`config.mk`:
```
export PLATFORM = asap7
export DESIGN_NAME = seg_scan_driver
export DESIGN_NICKNAME = d
export VERILOG_FILES = /design/src/rtl/seg_pkg.sv /design/src/rtl/seg_scan_timer.sv /design/src/rtl/seg_scan_driver.sv
export SDC_FILE = /design/constraint.sdc
export NUM_CORES = 1
export LEC_CHECK = 0
export BUFFER_PORTS_ARGS = -buffer_cell BUFx3_ASAP7_75t_R
export CORE_ASPECT_RATIO = 1.5
export CORE_MARGIN = 1
export CORE_UTILIZATION = 55
export CORNER = WC
export CTS_CLUSTER_SIZE = 8
export DETAILED_ROUTE_END_ITERATION = 10
export GPL_ROUTABILITY_DRIVEN = 0
export PLACE_DENSITY = 0.75
export REMOVE_ABC_BUFFERS = 1
export SLEW_MARGIN = 40
export SYNTH_ARGS = -nofsm -noshare
export SYNTH_HDL_FRONTEND = slang
export SYNTH_HIERARCHICAL = 1
export SYNTH_MINIMUM_KEEP_SIZE = 0
export SYNTH_SLANG_ARGS = --single-unit
```
`constraint.sdc`:
```
# times in ps, capacitances in fF
create_clock -name clk -period 851 [get_ports clk]
set_input_delay 127.65 -clock clk [delete_from_list [all_inputs] [get_ports clk]]
set_output_delay 127.65 -clock clk [all_outputs]
set_load 3 [all_outputs]
```
`src/rtl/seg_pkg.sv`:
```
// Shared definitions for the segment-display path.
// Holds the blank code, the game's tile and glyph codes, a few letter glyphs,
// and the two-phase scan state encoding used by seg_scan_timer and seg_scan_driver.
// All glyphs are active-low with bit7 = dp and bits 6:0 = segments g..a.
package seg_pkg;

    localparam logic [7:0] SEG_BLANK = 8'hFF;

    // Game tiles and sprite glyphs.
    localparam logic [7:0] FLAT      = 8'h77;
    localparam logic [7:0] UP_BAR    = 8'h75;
    localparam logic [7:0] DOWN_BAR  = 8'h73;
    localparam logic [7:0] DINO_UP   = 8'h94;
    localparam logic [7:0] DINO_DOWN = 8'hA3;

    // Letter glyphs for status text (GAME OVER, SCORE, ...).
    localparam logic [7:0] GLYPH_A = 8'h88;
    localparam logic [7:0] GLYPH_C = 8'hC6;
    localparam logic [7:0] GLYPH_E = 8'h86;
    localparam logic [7:0] GLYPH_G = 8'hC2;
    localparam logic [7:0] GLYPH_H = 8'h89;
    localparam logic [7:0] GLYPH_L = 8'hC7;
    localparam logic [7:0] GLYPH_O = 8'hC0;
    localparam logic [7:0] GLYPH_P = 8'h8C;
    localparam logic [7:0] GLYPH_R = 8'hAF;
    localparam logic [7:0] GLYPH_S = 8'h92;
    localparam logic [7:0] GLYPH_U = 8'hC1;

    // Scan phase within one digit slot.
    typedef enum logic {
        SCAN_BLANK = 1'b0,
        SCAN_ON    = 1'b1
    } scan_state_e;

endpackage

```
`src/rtl/seg_scan_timer.sv`:
```
// Slot timer for the multiplexed display.
// A counter runs 0..SCAN_DIV-1 per digit slot; the first BLANK_CYC counts are
// the BLANK phase and the rest are ON. At the end of each slot the digit index
// advances, wrapping from DIGITS-1 to 0.
// Ports:
//   clk, rst      clock, asynchronous active-high reset
//   phase         current scan phase
//   phase_nxt     phase for the next cycle (lets the caller register outputs
//                 that line up with the phase register)
//   digit         current slot index
//   digit_nxt     slot index for the next cycle
//   slot_end      last ON cycle of the current slot
//   frame_end     last ON cycle of digit DIGITS-1 (scan-frame boundary)
module seg_scan_timer
    import seg_pkg::*;
#(
    parameter int DIGITS    = 4,
    parameter int SCAN_DIV  = 12500,
    parameter int BLANK_CYC = 64,
    localparam int CW = $clog2(SCAN_DIV),
    localparam int DW = (DIGITS > 1) ? $clog2(DIGITS) : 1
) (
    input  logic          clk,
    input  logic          rst,
    output scan_state_e   phase,
    output scan_state_e   phase_nxt,
    output logic [DW-1:0] digit,
    output logic [DW-1:0] digit_nxt,
    output logic          slot_end,
    output logic          frame_end
);

    logic [CW-1:0] cnt;
    logic [CW-1:0] cnt_nxt;
    logic          blank_end;

    assign slot_end  = (phase == SCAN_ON) && (cnt == CW'(SCAN_DIV - 1));
    assign frame_end = slot_end && (digit == DW'(DIGITS - 1));
    assign blank_end = (phase == SCAN_BLANK) && (cnt == CW'(BLANK_CYC - 1));

    // Next-state logic for the slot counter, phase and digit index.
    always_comb begin
        cnt_nxt   = cnt + CW'(1);
        phase_nxt = phase;
        digit_nxt = digit;
        case (phase)
            SCAN_BLANK: begin
                if (blank_end) begin
                    phase_nxt = SCAN_ON;
                end else begin
                    phase_nxt = SCAN_BLANK;
                end
            end
            SCAN_ON: begin
                if (slot_end) begin
                    cnt_nxt   = '0;
                    phase_nxt = SCAN_BLANK;
                    if (digit == DW'(DIGITS - 1)) begin
                        digit_nxt = '0;
                    end else begin
                        digit_nxt = digit + DW'(1);
                    end
                end else begin
                    phase_nxt = SCAN_ON;
                end
            end
            default: begin
                cnt_nxt   = '0;
                phase_nxt = SCAN_BLANK;
                digit_nxt = '0;
            end
        endcase
    end

    // Slot counter, phase and digit registers.
    always_ff @(posedge clk or posedge rst) begin
        if (rst) begin
            cnt   <= '0;
            phase <= SCAN_BLANK;
            digit <= '0;
        end else begin
            cnt   <= cnt_nxt;
            phase <= phase_nxt;
            digit <= digit_nxt;
        end
    end

endmodule

```
`src/rtl/seg_scan_driver.sv`:
```
// Time-multiplexed common-anode driver for the game's 4-digit segment frame.
// Frames arrive over valid/ready into a shadow buffer and are copied into the
// active buffer only at the scan-frame boundary, so a frame is never shown
// half old / half new. Every digit slot starts with a blank phase to suppress
// ghosting between digits.
// Ports:
//   clk, rst     clock, asynchronous active-high reset
//   frm_valid    producer has a frame on frm_data
//   frm_ready    shadow buffer empty
//   frm_data     {map3,...,map0}; byte i drives digit i (digit 0 rightmost)
//   seg_n        active-low segments of the lit digit, 8'hFF when blank
//   an_n         active-low anode select, at most one bit low
//   frame_swap   one-cycle pulse in the first blank cycle after a swap
//   scan_digit   index of the current slot
module seg_scan_driver
    import seg_pkg::*;
#(
    parameter int DIGITS    = 4,
    parameter int SCAN_DIV  = 12500,
    parameter int BLANK_CYC = 64,
    localparam int DW = (DIGITS > 1) ? $clog2(DIGITS) : 1
) (
    input  logic                  clk,
    input  logic                  rst,
    input  logic                  frm_valid,
    output logic                  frm_ready,
    input  logic [DIGITS*8-1:0]   frm_data,
    output logic [7:0]            seg_n,
    output logic [DIGITS-1:0]     an_n,
    output logic                  frame_swap,
    output logic [DW-1:0]         scan_digit
);

    scan_state_e        phase;
    scan_state_e        phase_nxt;
    logic [DW-1:0]      digit;
    logic [DW-1:0]      digit_nxt;
    logic               slot_end;
    logic               frame_end;
    logic               boundary;

    logic [DIGITS*8-1:0] shadow;
    logic                shadow_full;
    logic [7:0]          active_buf [DIGITS];

    logic [DIGITS-1:0]   an_nxt;
    logic [7:0]          seg_nxt;

    seg_scan_timer #(
        .DIGITS    (DIGITS),
        .SCAN_DIV  (SCAN_DIV),
        .BLANK_CYC (BLANK_CYC)
    ) u_timer (
        .clk       (clk),
        .rst       (rst),
        .phase     (phase),
        .phase_nxt (phase_nxt),
        .digit     (digit),
        .digit_nxt (digit_nxt),
        .slot_end  (slot_end),
        .frame_end (frame_end)
    );

    // frame_end already implies the other two terms; spelling them out keeps
    // the boundary condition readable on its own.
    assign boundary   = frame_end && slot_end && (phase == SCAN_ON);
    assign frm_ready  = ~shadow_full;
    assign scan_digit = digit;

    // Output decode for the next cycle, so an_n/seg_n register in step with the phase.
    // During BLANK the active buffer may be mid-swap; it is never read then.
    always_comb begin
        an_nxt  = '1;
        seg_nxt = SEG_BLANK;
        if (phase_nxt == SCAN_ON) begin
            an_nxt[digit_nxt] = 1'b0;
            seg_nxt           = active_buf[digit_nxt];
        end else begin
            an_nxt  = '1;
            seg_nxt = SEG_BLANK;
        end
    end

    // Frame buffers, handshake state and registered display outputs.
    // A boundary with a full shadow takes priority: the shadow cannot accept
    // a new frame in the same cycle it is being emptied.
    always_ff @(posedge clk or posedge rst) begin
        if (rst) begin
            shadow      <= '0;
            shadow_full <= 1'b0;
            for (int i = 0; i < DIGITS; i++) begin
                active_buf[i] <= SEG_BLANK;
            end
            an_n       <= '1;
            seg_n      <= SEG_BLANK;
            frame_swap <= 1'b0;
        end else begin
            frame_swap <= 1'b0;
            if (boundary && shadow_full) begin
                for (int i = 0; i < DIGITS; i++) begin
                    active_buf[i] <= shadow[8*i +: 8];
                end
                shadow_full <= 1'b0;
                frame_swap  <= 1'b1;
            end else if (frm_valid && frm_ready) begin
                shadow      <= frm_data;
                shadow_full <= 1'b1;
            end else begin
                shadow_full <= shadow_full;
            end
            an_n  <= an_nxt;
            seg_n <= seg_nxt;
        end
    end

endmodule

```
==> metrics.cfg <==
[cts]
clkSlewWorstSetupHoldPaths_ps = 39
h-tree-depth = 3
cts_hold_buf = 0
cts_tree = done
clk_path_buf_depth = 2
post-cts-setup-buffers = 0
cts_sinks = 95
clk_latency_ps = 95
cts_root_buffer = BUFx4
cts_resized = 0
numCtsBuffers = 9

[power_and_ir_drop]
peakVddDrop_uv = 648
power_uw = 157
switching_share_pct = 26.7
p_per_area_nw_per_um2 = 2070
p_int_uw = 114
comb_power_share_pct = 10.4
p_seq_share_pct = 51.9
switching_power_uw = 41.9
p_leak_uw = 0.789
clockPowerShare_pct = 37.7

[worst_setup_path]
required_ps = 911
cp_top_family = simple AND/OR/NAND/NOR gates
path_max_fanout = 25
slowest_stage = DFFASRHQNx1
endpoint_kind = flop
crit_chain = OR4x1 -> OR5x1 -> OR3x1 -> INVx1 -> INVx1 -> OR4x1 -> BUFx3 -> AOI21x1
reg2reg_slack_ps = 151
worstPathArrival_ps = 760
critical_path_class = reg2reg
worst_setup_path_start_kind = flop
path_buf_inv = 3
slowest_delay_ps = 133

[logic_synthesis]
synth-xor-area-share_pct = 2.30
ys_seq_elements = 95
ys_types = 27
synth_warnings = 33
netlist_area_um2 = 64.1
netlist.top_cell.by_area = DFFASRHQNx1
synth_compound_area_share_pct = 15.2
synthSimpleGateAreaFrac_pct = 19.5
synthTopCellsByArea = DFFASRHQNx1 (56%), AND5x1 (5.8%), AOI21x1 (5.8%), OA21x2 (5.4%), NAND2x1 (5.2%)
synthDominantCellAreaShare_pct = 56.2
synth_area_per_cell_um2 = 0.169
synth_comb_area_leader = simple AND/OR/NAND/NOR gates
syn-instance-count = 379
synthAdderAreaFrac_pct = 0
seq_area_frac_synth_pct = 56.2

[floorplanning]
dieArea_um2 = 165
initial_core_util_pct = 56.5
die_x_um = 10.8
ioPinCount = 51
core_area_um2 = 113
std_cell_rows = 48
die_y_um = 15.2

[sta]
max_freq_ghz = 1.43
worst_slack_ps = 151
fin_skew_ps = 6.64
layout_worst_path_cycle_share_pct = 82.2
setup_viol = 0
maxSlewHeadroom_pct = 46.3
rsz0062_at_grt = false
setup-tns-final_ps = 0
tightest_slew_ps = 172
period_minus_slack_ps = 700
maxSlewViolCount = 0
hold_viol = 0

[place]
io_buffers = 50
dp_hpwl_um = 771
postPlaceCellArea_um2 = 74.0
post-place-ws_ps = 169

[global_route]
grt_use_total_pct = 8.69
grt_max_degree = 35
m3_usage_pct = 18.3
use_m2_pct = 17.8
grt_pass1_vias = 3911
grt_busiest_layer = M3
grt_pass1_wl_um = 1810
grtUsagem4_pct = 2.45
grt_overflow_total = 0

[detailed_routing]
wl_m4_um = 95
antenna_left = 0
wl_m3_um = 588
wl_m2_um = 338
via_per_inst = 6.39
drc = 0
drtIter0Drc = 121
vias = 3944
drtPass1Iterations = 4
wl_per_cell_um = 1.73
drt-total-wl_um = 1070

[cells_and_area]
nNetsFinal = 551
n_antenna_cell = 0
drive_gt1_share_pct = 26.3
final_cell_mix = DFFASRHQNx1 (95), TIEHIx1 (95), BUFx3 (53)
syn2layout_area_growth_pct = 18.2
stdcell_area_um2 = 75.8

[min_path]
hold_path.class = in2async

[run]
drv_cap = 0

[outcome]
status = finished clean

-- synth_stat cells --
cell type	number
DFFASRHQNx1	95
NAND2x1	38
OA21x2	34
AND5x1	32
AOI21x1	32
INVx1	29
BUFx2	23
AND4x1	14
AND2x2	12
AND3x1	10
AO21x1	8
AOI211x1	8
OR4x1	7
OR3x1	6
XOR2x2	5
OAI21x1	4
BUFx12f	3
NOR2x1	3
OR5x1	3
BUFx3	2
BUFx6f	2
TIEHIx1	2
XNOR2x1	2
XNOR2x2	2
INVx2	1
NAND2x2	1
OR2x2	1
-- flip-flops by register name, indices dropped and copies added, names as in the netlist --
register and cells:
u_timer/cnt 14, active_buf 32, shadow_full 1, u_timer/phase 1, shadow 32, seg_n 8
frame_swap 1, u_timer/digit 2, an_n 4
-- power by group through the flow --
| stage | combinational [uW] | clock [uW] | sequential [uW] |
|---|---|---|---|
| finish | 16.4 | 59.2 | 81.4 |
| detailed placement | 16.3 | 0 | 83.6 |
| CTS | 16.3 | 59.9 | 81.4 |
| global route | 17.5 | 63.1 | 81.6 |
| global placement | 15.4 | 0 | 83.7 |
| floorplan | 11.8 | 0 | 83.4 |
-- per-stage QoR --
stage | utilization [%] | instances | hold slack, ps
final | 66.8 | 617 | 45.0
after global routing | 66.8 | 617 | 36.2
after floorplan | - | 442 | 79.8
after global placement | 64.5 | 596 | 82.6
after CTS | 66.8 | 617 | 39.8
after detailed placement | 65.3 | 601 | 83.6
-- kinds of logic after synthesis --
logic type / count (synthesis)
flip-flops: 95
AND/OR/NAND/NOR: 127
XOR/XNOR: 9
buffers and inverters: 60
AO/OA/AOI/OAI: 86
other: 2
-- final cells by class --
cell class                 count  area, um^2
tap                           96        2.80
inverter                      30        1.39
multi-input combinational    222        23.7
clock inverter                 2       0.146
timing repair buffer          63        5.93
fill                         590        37.6
sequential                    95        36.0
clock buffer                  14        1.62
tie                           95        4.16
-- path summary, 6_finish.rpt --
check	startpoint	to	cells past startpoint
max	u_timer/cnt[0]	active_buf[6]	8
min	rst	shadow[2]	2
max reg2reg	u_timer/cnt[0]	active_buf[6]	8
min reg2reg	active_buf[23]	active_buf[23]	1
max in group asynchronous	rst	active_buf[4]	3
min in group clk	frm_data[8]	shadow[8]	2
-- routing by layer --
| layer | vias to the layer above | share of wire [%] |
|---|---|---|
| M1 | 1511 | - |
| M2 | 2166 | 32 |
| M3 | 228 | 55 |
| M4 | 39 | 8.9 |
| M5 | 0 | 4.2 |
| M6 | 0 | 0 |
| M7 | - | 0 |
Note: power is estimated with default switching activity, not from simulation.
